$ cat src/rtl/pipe_pkg.sv
// Shared pipeline definitions: control-bundle layout, field widths and the
// occupancy state encoding used by every inter-stage register.
package pipe_pkg;

    localparam int OPCODE_W  = 5;
    localparam int COND_W    = 4;
    localparam int REGADDR_W = 4;
    localparam int CTRL_W    = 25;

    localparam int CTRL_COND_LSB   = 21;
    localparam int CTRL_OPCODE_LSB = 16;
    localparam int CTRL_RD_LSB     = 12;
    localparam int CTRL_RM_LSB     = 8;
    localparam int CTRL_LINK       = 7;
    localparam int CTRL_PRE_POST   = 6;
    localparam int CTRL_UP_DOWN    = 5;
    localparam int CTRL_BYTE_WORD  = 4;
    localparam int CTRL_WRITE_BACK = 3;
    localparam int CTRL_LOAD_STORE = 2;
    localparam int CTRL_CPSR_WRITE = 1;
    localparam int CTRL_IMM_OP     = 0;

    // Field order matches the bit offsets above, msb first.
    typedef struct packed {
        logic [COND_W-1:0]    cond;
        logic [OPCODE_W-1:0]  opcode;
        logic [REGADDR_W-1:0] rd;
        logic [REGADDR_W-1:0] rm;
        logic                 link;
        logic                 pre_post;
        logic                 up_down;
        logic                 byte_word;
        logic                 write_back;
        logic                 load_store;
        logic                 cpsr_write;
        logic                 imm_operand;
    } ctrl_t;

    typedef enum logic [1:0] {
        EMPTY     = 2'd0,
        FULL      = 2'd1,
        SKID_FULL = 2'd2
    } stage_state_t;

    function automatic int slot_width(input int data_w, input int ctrl_w);
        return 2 * data_w + ctrl_w;
    endfunction

endpackage

$ cat src/rtl/pipe_stage_slot.sv
// One pipeline entry: two data words plus control bundle, loaded on demand,
// cleared by synchronous reset.
module pipe_stage_slot #(
    parameter int W = 89
) (
    input  logic         clk,
    input  logic         reset,
    input  logic         load,
    input  logic [W-1:0] d,
    output logic [W-1:0] q
);

    always_ff @(posedge clk) begin
        if (reset)
            q <= '0;
        else if (load)
            q <= d;
    end

endmodule

$ cat src/rtl/pipe_stage_reg.sv
// Inter-stage pipeline register with valid/ready handshake, optional skid entry,
// synchronous flush and a saturating stall-cycle counter.
//
// state     | meaning
// EMPTY     | no entry held, out_valid=0
// FULL      | head entry in main slot, out_valid=1
// SKID_FULL | head in main, next entry in skid slot, in_ready=0
module pipe_stage_reg
    import pipe_pkg::*;
#(
    parameter int DATA_W = 32,
    parameter int CTRL_W = 25,
    parameter int SKID   = 1,
    parameter int CNT_W  = 16
) (
    input  logic              clk,
    input  logic              reset,
    input  logic              flush,
    input  logic              in_valid,
    output logic              in_ready,
    input  logic [DATA_W-1:0] in_data1,
    input  logic [DATA_W-1:0] in_data2,
    input  logic [CTRL_W-1:0] in_ctrl,
    output logic              out_valid,
    input  logic              out_ready,
    output logic [DATA_W-1:0] out_data1,
    output logic [DATA_W-1:0] out_data2,
    output logic [CTRL_W-1:0] out_ctrl,
    output logic [CNT_W-1:0]  stall_cnt
);

    localparam int SLOT_W = slot_width(DATA_W, CTRL_W);

    stage_state_t      state;
    logic              out_valid_r;
    logic              in_ready_r;
    logic              acc_in;
    logic              acc_out;
    logic              main_load;
    logic              skid_load;
    logic [SLOT_W-1:0] in_word;
    logic [SLOT_W-1:0] main_d;
    logic [SLOT_W-1:0] main_q;
    logic [SLOT_W-1:0] skid_q;

    assign in_word   = {in_data1, in_data2, in_ctrl};
    assign out_valid = out_valid_r;
    assign acc_in    = in_valid & in_ready;
    assign acc_out   = out_valid_r & out_ready;
    assign {out_data1, out_data2, out_ctrl} = main_q;

    generate
        if (SKID != 0) begin : g_ready_reg
            assign in_ready = in_ready_r;
        end else begin : g_ready_comb
            assign in_ready = out_ready | ~out_valid_r;
        end
    endgenerate

    // Slot load enables; flush suppresses every load so a squashed input never lands.
    always_comb begin
        main_load = 1'b0;
        skid_load = 1'b0;
        main_d    = in_word;
        if (!flush) begin
            case (state)
                EMPTY: main_load = acc_in;
                FULL: begin
                    main_load = acc_in & acc_out;
                    skid_load = (SKID != 0) & acc_in & ~acc_out;
                end
                SKID_FULL: begin
                    main_load = acc_out;
                    main_d    = skid_q;
                end
                default: ;
            endcase
        end
    end

    always_ff @(posedge clk) begin
        if (reset) begin
            state       <= EMPTY;
            out_valid_r <= 1'b0;
            in_ready_r  <= 1'b1;
        end else if (flush) begin
            state       <= EMPTY;
            out_valid_r <= 1'b0;
            in_ready_r  <= 1'b1;
        end else begin
            case (state)
                EMPTY: begin
                    if (acc_in) begin
                        state       <= FULL;
                        out_valid_r <= 1'b1;
                    end
                end
                FULL: begin
                    if (acc_in && !acc_out && SKID != 0) begin
                        state      <= SKID_FULL;
                        in_ready_r <= 1'b0;
                    end else if (!acc_in && acc_out) begin
                        state       <= EMPTY;
                        out_valid_r <= 1'b0;
                    end
                end
                SKID_FULL: begin
                    if (acc_out) begin
                        state      <= FULL;
                        in_ready_r <= 1'b1;
                    end
                end
                default: begin
                    state       <= EMPTY;
                    out_valid_r <= 1'b0;
                    in_ready_r  <= 1'b1;
                end
            endcase
        end
    end

    pipe_stage_slot #(.W(SLOT_W)) u_main (
        .clk   (clk),
        .reset (reset),
        .load  (main_load),
        .d     (main_d),
        .q     (main_q)
    );

    generate
        if (SKID != 0) begin : g_skid
            pipe_stage_slot #(.W(SLOT_W)) u_skid (
                .clk   (clk),
                .reset (reset),
                .load  (skid_load),
                .d     (in_word),
                .q     (skid_q)
            );
        end else begin : g_no_skid
            assign skid_q = '0;
        end
    endgenerate

    // Flush deliberately leaves the counter alone; only reset clears it.
    always_ff @(posedge clk) begin
        if (reset)
            stall_cnt <= '0;
        else if (out_valid_r && !out_ready && stall_cnt != {CNT_W{1'b1}})
            stall_cnt <= stall_cnt + 1'b1;
    end

endmodule

$ cat config.mk
export PLATFORM = asap7
export DESIGN_NAME = pipe_stage_reg
export DESIGN_NICKNAME = d
export VERILOG_FILES = /design/src/rtl/pipe_pkg.sv /design/src/rtl/pipe_stage_slot.sv /design/src/rtl/pipe_stage_reg.sv
export SDC_FILE = /design/constraint.sdc
export NUM_CORES = 1
export LEC_CHECK = 0
export BUFFER_PORTS_ARGS = -buffer_cell BUFx3_ASAP7_75t_R
export CAP_MARGIN = 10
export CORE_AREA = 1 1 16 16.2
export CORNER = BC
export DETAILED_ROUTE_END_ITERATION = 8
export DIE_AREA = 0 0 17 17.2
export PLACE_DENSITY_LB_ADDON = 0.05
export SETUP_SLACK_MARGIN = 20.0
export SYNTH_ARGS = -nofsm -noshare
export SYNTH_HDL_FRONTEND = slang
export SYNTH_SLANG_ARGS = --single-unit
$ cat constraint.sdc
# times in ps, capacitances in fF
create_clock -name clk -period 320 [get_ports clk]
set_input_delay 48 -clock clk [delete_from_list [all_inputs] [get_ports clk]]
set_output_delay 48 -clock clk [all_outputs]
set_load 0.5 [all_outputs]
==> run summary, run 1 <==
Starting Density: 0.597
GRT Total Usage: 0.107
crit-path max FO: 59
RSZ-0062 raised after global routing: no
die width: 17 um
Netlist Area Pre-Place: 135 um2
placed inst area: 149 um2
I/O pins: 201
PortBufs: 200
Clock Root Buffer: BUFx4
routability cong.: 0.545
HPWL Detailed: 1.74 mm
First-pass DRT Iterations: 6
final worst path period need: 242 ps
leak pwr: 110 nW
DR DRC count: 0
Required @ worst endpoint: 380 ps
fillers: 1206
core area: 226 um2
critical path, cell by cell: INVx1 > AND4x1 > AOI21x1 > BUFx3 > OA211x2 > AO21x1
first-pass GRT wire length: 4.20 mm
Synth Net Count: 1122
pwr/cell area: 13400 nW/um2
Setup crit end kind: flip-flop
cells after synthesis: 1028
Die Height: 17.2 um
final instance area: 157 um2
Final Cycle Share: 0.756
Max Slew Vio Count: 0
critical path class: flip-flop to flip-flop
Critical Path Max Stage Delay: 50 ps
routed vias: 9871
Crit path arrival time: 301 ps
outcome: finished, final reports clean
CTS tree: done
Hold WC Path Type: input pin to flip-flop
Setup TNS: 0 ps
Diodes inserted: 0
grt total ovfl: 0
Slew @ Worst Pin: 138 ps
initial drt markers: 357
number of global-route vias before repair: 8990
Area growth syn-to-layout: 16.2%
maxcap violations: 0
hold path startpoint: in_data2[7]
largest net degree at the start of global routing: 76
non-filler cells, final: 1306
Clk Latency, worst-skew pair: 65 ps
r2r startpoint: state[1]
Reg area: 57.7 um2
Peak VDD IR: 0.00475 V
CTS H-tree lvls: 4
average wire per standard cell: 2.03 um
vias per cell: 7.56
post-placement worst setup slack: 58.0 ps
CTS Buffer Depth: 2
fmax: 4140 MHz
multi-input combinational cell area: 63.1 um2
Clock Skew: 4.71 ps
CP max-delay cell: DFFHQNx1
synth warn: 1
CTS Buf Count: 17
Final nets: 1275
synthesis-stage register bit count: 198
Synth cell types: 31
# setup viols final: 0
dpl cells: 1263
Std-Cell Rows: 56
post-route core utilization: 0.694
share of layout cells above drive strength 1: 0.484
most common cell after layout, fill and taps aside: OA211x2
final hold violations: 0
Sink Count: 198
Mean Syn Cell Area: 0.131 um2
CP Launch Type: flip-flop
Worst setup startpoint: state[1]
clk slew on worst S/H paths: 19 ps
commonest non-fill, non-tap cells in the layout: 269 x OA211x2, 214 x BUFx3, 198 x DFFHQNx1, 184 x NAND2x1, 111 x INVx1
sequential cell area fraction in the yosys report: 0.427
PnR worst setup slack: 78.2 ps
DIE AREA: 292 um2
Post-Route WL: 2.65 mm
Max-slew headroom: 0.568
post-route ant nets: 0
[flip-flops by register name (all words and copies together) (netlist names)]
signal / cells
g_skid.u_skid.q: 89
u_main.q: 89
stall_cnt: 16
state: 2
in_ready: 1
out_valid: 1
[report_power, final]
part | switching [mW] | internal (mW) | leakage [nW] | total [mW]
sequential | 0.0169 | 0.982 | 32.5 | 0.999
clock | 0.386 | 0.458 | 5.64 | 0.844
combinational | 0.112 | 0.141 | 72.1 | 0.253
total | 0.515 | 1.58 | 110 | 2.10
[area by class of cell]
type | instances | area share
Sequential cell | 198 | 0.368
Inverter | 114 | 0.0323
Multi-Input combinational cell | 615 | 0.402
Timing Repair Buffer | 235 | 0.134
Clock inverter | 10 | 0.0126
Tap cell | 112 | 0.0208
Clock buffer | 22 | 0.0310
[worst paths after layout]
path                    endpoint  depth (start not counted)  slack [ps]
min          g_skid.u_skid.q[32]                          2           2
min reg2reg        stall_cnt[15]                          1          41
max reg2reg         u_main.q[60]                          6          78
max                 u_main.q[60]                          6          78
[logic make-up after synthesis]
family / synth area share
compound gates: 0.306
simple gates: 0.153
buf+inv: 0.107
flops: 0.427
xor+xnor: 0.00712
[critical path, delay by kind of cell, from the launching register on]
kind,cells,cell delay (ps)
buffers and inverters,2,66
flip-flops,1,50
AND/OR/NAND/NOR,1,29
AO/OA/AOI/OAI,3,74
[repair_timing]
item / 4_1_cts / 5_1_grt
setup buffers: 0 / 0
hold endpoints to repair: 2 / 10
hold buffers: 1 / 10
gates resized for setup: 0 / 0
[synthesized netlist by cell type (all sizes together)]
cell type | number | area share
AND5 | 1 | 0.00086
BUF | 101 | 0.069
DFFHQN | 198 | 0.43
AND3 | 10 | 0.0066
NOR2 | 9 | 0.0063
XNOR2 | 6 | 0.0071
OAI21 | 2 | 0.0017
AND2 | 8 | 0.0052
AO21 | 94 | 0.062
OA21 | 7 | 0.0053
OR3 | 3 | 0.0019
NAND2 | 184 | 0.12
AO32 | 1 | 0.00086
NOR3 | 1 | 0.0012
OR4 | 8 | 0.0060
AOI21 | 4 | 0.0035
INV | 114 | 0.037
OR2 | 2 | 0.0013
AND4 | 4 | 0.0031
OR5 | 2 | 0.0017
OA211 | 269 | 0.23
[through the flow]
step	total power, mW	hold WS, ps
floorplan	1.20	37.2
global placement	1.28	39.4
detailed placement	1.28	39.4
CTS	2.10	1.07
global route	2.14	0.106
finish	2.10	1.53
[metal layers]
| metal | track usage | part of all wire | wire length, um |
|---|---|---|---|
| M7 | 0 | 0 | 0 |
| M2 | 0.256 | 0.38 | 1010 |
| M6 | 0 | 0 | 0 |
| M4 | 0.0397 | 0.12 | 307 |
| M5 | 0.0324 | 0.035 | 92 |
| M3 | 0.201 | 0.47 | 1240 |
Note: power is estimated with default switching activity, not from simulation.
==> run 2, diff against run 1 <==
Settings changed: ABC_AREA set to 1, CORE_AREA 1 1 16 16.2 to 1 1 18 18.2, DIE_AREA 0 0 17 17.2 to 0 0 19 19.2.
Clock period 320 ps to 220 ps, I/O delays scaled along.
==> run summary, run 2 <==
routability cong.: 0.527
CP Launch Type: flip-flop
Setup TNS: 0 ps
delay-heaviest family, CP: flip-flops
Synth top area share: 0.391
top cells by area, synth: DFFHQNx1 39%, AOI21x1 15%, NAND2x1 11%
CTS H-tree lvls: 4
fillers: 1606
post-route ant nets: 0
Sw Ratio: 0.240
First-pass DRT Iterations: 3
most common cell after layout, fill and taps aside: BUFx3
Critical Path Max Stage Delay: 54 ps
non-filler cells, final: 1634
first-pass GRT wire length: 4.93 mm
commonest non-fill, non-tap cells in the layout: 221 x BUFx3, 196 x DFFHQNx1, 194 x NAND2x1, 192 x AOI21x1, 181 x BUFx2
Peak VDD IR: 0.0102 V
top cells by count, synth: 198 x DFFHQNx1, 194 x NAND2x1, 192 x AOI21x1
RSZ-0062 raised after global routing: no
core area: 288 um2
CTS tree: done
Netlist Area Pre-Place: 148 um2
maxcap violations: 0
Logic pwr share: 0.174
Starting Density: 0.512
Required @ worst endpoint: 273 ps
Max-slew headroom: 0.470
Clock Skew: 4.39 ps
Switch Pwr: 814 uW
crit-path max FO: 88
CP max-delay cell: DFFHQNx2
Clk Latency, worst-skew pair: 64 ps
Die Height: 19.2 um
initial drt markers: 141
dpl cells: 1415
WP buf/inv: 1
Synth cell types: 25
CTS Buffer Depth: 2
grt total ovfl: 0
DR DRC count: 0
Diodes inserted: 0
final worst path period need: 200 ps
I/O pins: 201
Slew @ Worst Pin: 170 ps
synth warn: 1
Post-Route WL: 3.09 mm
CTS Buf Count: 17
critical path class: flip-flop to flip-flop
Final Cycle Share: 0.910
synthesis-stage register bit count: 198
outcome: finished, final reports clean
Synth Net Count: 1243
number of global-route vias before repair: 10300
largest net degree at the start of global routing: 89
Synth Flop Type: DFFHQNx1
GRT Total Usage: 0.104
vias per cell: 6.68
Area growth syn-to-layout: 26.4%
# setup viols final: 0
sequential cell area fraction in the yosys report: 0.391
Setup crit end kind: flip-flop
Sink Count: 198
clk slew on worst S/H paths: 14 ps
die width: 19 um
Hold WC Path Type: input pin to flip-flop
Std-Cell Rows: 63
fmax: 5000 MHz
PortBufs: 200
Reg power frac: 0.428
leak pwr: 118 nW
clock network fraction of total power: 0.398
critical path, cell by cell: NOR2x2 > NAND2x2 > BUFx24 > NAND2x1 > OA21x2 > AOI21x1
pwr/cell area: 18200 nW/um2
cells after synthesis: 1149
area leader, netlist: DFFHQNx1
final hold violations: 0
Mean Syn Cell Area: 0.128 um2
HPWL Detailed: 1.95 mm
Max Slew Vio Count: 0
DIE AREA: 365 um2
Final nets: 1590
Crit path arrival time: 253 ps
share of layout cells above drive strength 1: 0.389
most instantiated library cell after synthesis: DFFHQNx1
asr flop ratio synth: 0
P_int: 2.58 mW
largest registers: g_skid.u_skid.q x89, u_main.q x89, stall_cnt x16
routed vias: 10900
average wire per standard cell: 1.89 um
Clock Root Buffer: BUFx4
==> run 2: per-layer routing <==
metal	vias to the layer above	GRT usage	part of all wire	wire, um
M5	0	0.0302	0.037	113
M3	474	0.205	0.48	1470
M1	4439	-	-	-
M4	126	0.0297	0.077	237
M2	5882	0.242	0.41	1270
M6	0	0	0	0
M7	-	0	0	0
==> run 2: final timing paths <==
check	endpoint	start	depth (start not counted)	slack, ps
setup / recovery	u_main.q[76]	state[1]	6	20
hold / removal	u_main.q[16]	reset	4	3
setup reg to reg	u_main.q[76]	state[1]	6	20
hold reg to reg	stall_cnt[9]	stall_cnt[9]	1	40
==> run 2: stage by stage <==
step / total power [mW] / area (um2) / utilization / worst slack (ps) / hold slack (ps)
floorplan: 1.84 / 148 / - / 38.1 / 36.1
global placement: 2.01 / 166 / 0.574 / 21.4 / 39.3
detailed placement: 2.01 / 166 / 0.574 / 15.2 / 39.9
CTS: 3.41 / 185 / 0.643 / 22.4 / 1.40
global route: 3.48 / 187 / 0.647 / 18.5 / 1.01
finish: 3.40 / 187 / 0.647 / 19.9 / 2.64
==> run 2: area by class of cell <==
type | count | area [um2] | share of cell area
Sequential cell | 198 | 57.8 | 0.310
Inverter | 117 | 5.26 | 0.0282
Multi-Input combinational cell | 743 | 76.6 | 0.410
Clock buffer | 31 | 6.69 | 0.0359
Tap cell | 126 | 3.67 | 0.0197
Timing Repair Buffer | 419 | 36.6 | 0.196
==> run 2: timing repair <==
| action | 4_1_cts | 5_1_grt |
|---|---|---|
| cloned | 0 | 1 |
| hold buffers | 179 | 0 |
| endpoints found under the hold margin | 182 | 0 |
| pin swaps | 0 | 7 |
| setup endpoints to repair | 69 | 91 |
| setup buffers | 1 | 7 |
| resized for setup | 1 | 4 |
==> run 2: logic make-up (layout without fill, tap and decap cells) <==
logic type	count (synthesis)	in the layout	synth area share
xor+xnor	1	1	0.00109
compound gates	482	482	0.353
buf+inv	208	567	0.0908
flops	198	198	0.391
simple gates	260	260	0.164
==> run 2: power by group through the flow <==
stage               logic, mW  registers, mW  clock network (mW)
floorplan               0.340           1.50                   0
global placement        0.512           1.50                   0
detailed placement      0.514           1.50                   0
CTS                     0.587           1.45                1.37
global route            0.621           1.45                1.40
finish                  0.592           1.45                1.35
==> run 2: worst register-to-register path, stage by stage (launching register included) <==
cell and delay (ps):
DFFHQNx2 54, NOR2x2 17, NAND2x2 20, BUFx24 28
NAND2x1 44, OA21x2 17, AOI21x1 9
==> run 3, diff against run 2 <==
Settings changed: ABC_AREA 1 to unset, CORE_AREA 1 1 18 18.2 to 1 1 17.4 17.6, DIE_AREA 0 0 19 19.2 to 0 0 18.4 18.6.
==> run summary, run 3 (synthesis gave the netlist of run 1 again) <==
outcome: finished, final reports clean
fmax: 4870 MHz
Final Cycle Share: 0.934
Setup TNS: 0 ps
largest registers: g_skid.u_skid.q x89, u_main.q x89, stall_cnt x16
core area: 269 um2
most common cell after layout, fill and taps aside: OA211x2
CP Launch Type: flip-flop
Max-slew headroom: 0.627
clk slew on worst S/H paths: 14 ps
Diodes inserted: 0
Die Height: 18.6 um
pwr/cell area: 17600 nW/um2
vias per cell: 7.01
final hold violations: 0
crit-path max FO: 29
DR DRC count: 0
largest net degree at the start of global routing: 78
# setup viols final: 0
Hold WC Path Type: input pin to flip-flop
Peak VDD IR: 0.00709 V
share of layout cells above drive strength 1: 0.563
DIE AREA: 342 um2
critical path class: flip-flop to flip-flop
die width: 18.4 um
Tot Pwr: 3.05 mW
routability cong.: 0.521
Crit path arrival time: 265 ps
non-filler cells, final: 1513
PnR worst setup slack: 14.5 ps
CTS Buffer Depth: 2
grt total ovfl: 0
Clock Root Buffer: BUFx4
Post-Route WL: 2.95 mm
average wire per standard cell: 1.95 um
Clock Skew: 4.81 ps
final worst path period need: 205 ps
routed vias: 10600
I/O pins: 201
post-placement worst setup slack: 7.94 ps
RSZ-0062 raised after global routing: yes
Clk Latency, worst-skew pair: 64 ps
Final nets: 1474
number of global-route vias before repair: 9678
Setup crit end kind: flip-flop
Required @ worst endpoint: 279 ps
maxcap violations: 0
Sink Count: 198
CTS Buf Count: 17
Starting Density: 0.501
CTS tree: done
dpl cells: 1293
Slew @ Worst Pin: 119 ps
initial drt markers: 247
GRT Total Usage: 0.101
CTS H-tree lvls: 4
commonest non-fill, non-tap cells in the layout: 269 x OA211x2, 234 x BUFx3, 198 x DFFHQNx1, 178 x NAND2x1, 173 x BUFx2
Area growth syn-to-layout: 28.4%
Max Slew Vio Count: 0
First-pass DRT Iterations: 4
first-pass GRT wire length: 4.61 mm
leak pwr: 125 nW
Std-Cell Rows: 61
HPWL Detailed: 1.80 mm
post-route ant nets: 0
PortBufs: 200
## run 3: changes by cell type in the layout (fill, tap and decap cells not counted), moves of 8 or more
cell	change
NAND2x2	-9
OA211x2	+269
AO21x2	+11
OA21x2	-86
AO21x1	-15
AOI21x1	-188
OAI21x1	-96
NOR2x1	-16
BUFx3	+13
BUFx2	-8
NAND2x1	-16
## run 3: through the flow
| stage | utilization | area (um2) | hold WS [ps] |
|---|---|---|---|
| floorplan | - | 135 | 37.2 |
| global placement | 0.563 | 152 | 39.7 |
| detailed placement | 0.563 | 152 | 39.6 |
| CTS | 0.627 | 169 | 0.0366 |
| global route | 0.644 | 173 | 0.0245 |
| finish | 0.644 | 173 | 2.45 |
## run 3: repair_timing
| action | CTS | global route |
|---|---|---|
| hold endpoints to repair | 112 | 30 |
| pin swaps | 2 | 9 |
| resized for setup | 16 | 20 |
| cloned | 2 | 4 |
| setup endpoints to repair | 125 | 164 |
| hold buffers | 142 | 30 |
| setup buffers | 4 | 8 |
## run 3: cell type report
cell class	instances	area, um2
clock buffer	19	4.04
clock inverter	11	1.74
fill	1433	96.1
inverter	114	5.07
multi-input combinational	615	63.6
sequential	198	57.7
tap	122	3.56
timing repair buffer	434	37.6
## run 3: worst paths after layout
check | slack (ps) | from | to | cells past startpoint
worst max register to register | 15 | state[0] | u_main.q[41] | 6
worst min register to register | 40 | stall_cnt[15] | stall_cnt[15] | 1
worst min-delay path | 2 | in_ctrl[16] | g_skid.u_skid.q[16] | 3
worst max-delay path | 15 | state[0] | u_main.q[41] | 6
## run 3: worst max-delay path: stages (launching register included)
cell and delay (ps):
DFFHQNx1 44, BUFx3 18, AND4x1 25, AOI21x1 23, BUFx6f 26, OA211x2 33
AO21x2 18
## run 3: report_power, final
group,switching (mW),total [mW],internal (mW)
combinational,0.189,0.462,0.273
clock,0.573,1.14,0.567
sequential,0.0238,1.45,1.43
## run 3: layer usage
metal / GRT usage / vias to the layer above / routed length, um
M1: - / 4277 / -
M2: 0.247 / 5661 / 1220
M3: 0.190 / 543 / 1380
M4: 0.0310 / 128 / 249
M5: 0.0285 / 0 / 110
M6: 0 / 0 / 0
M7: 0 / - / 0
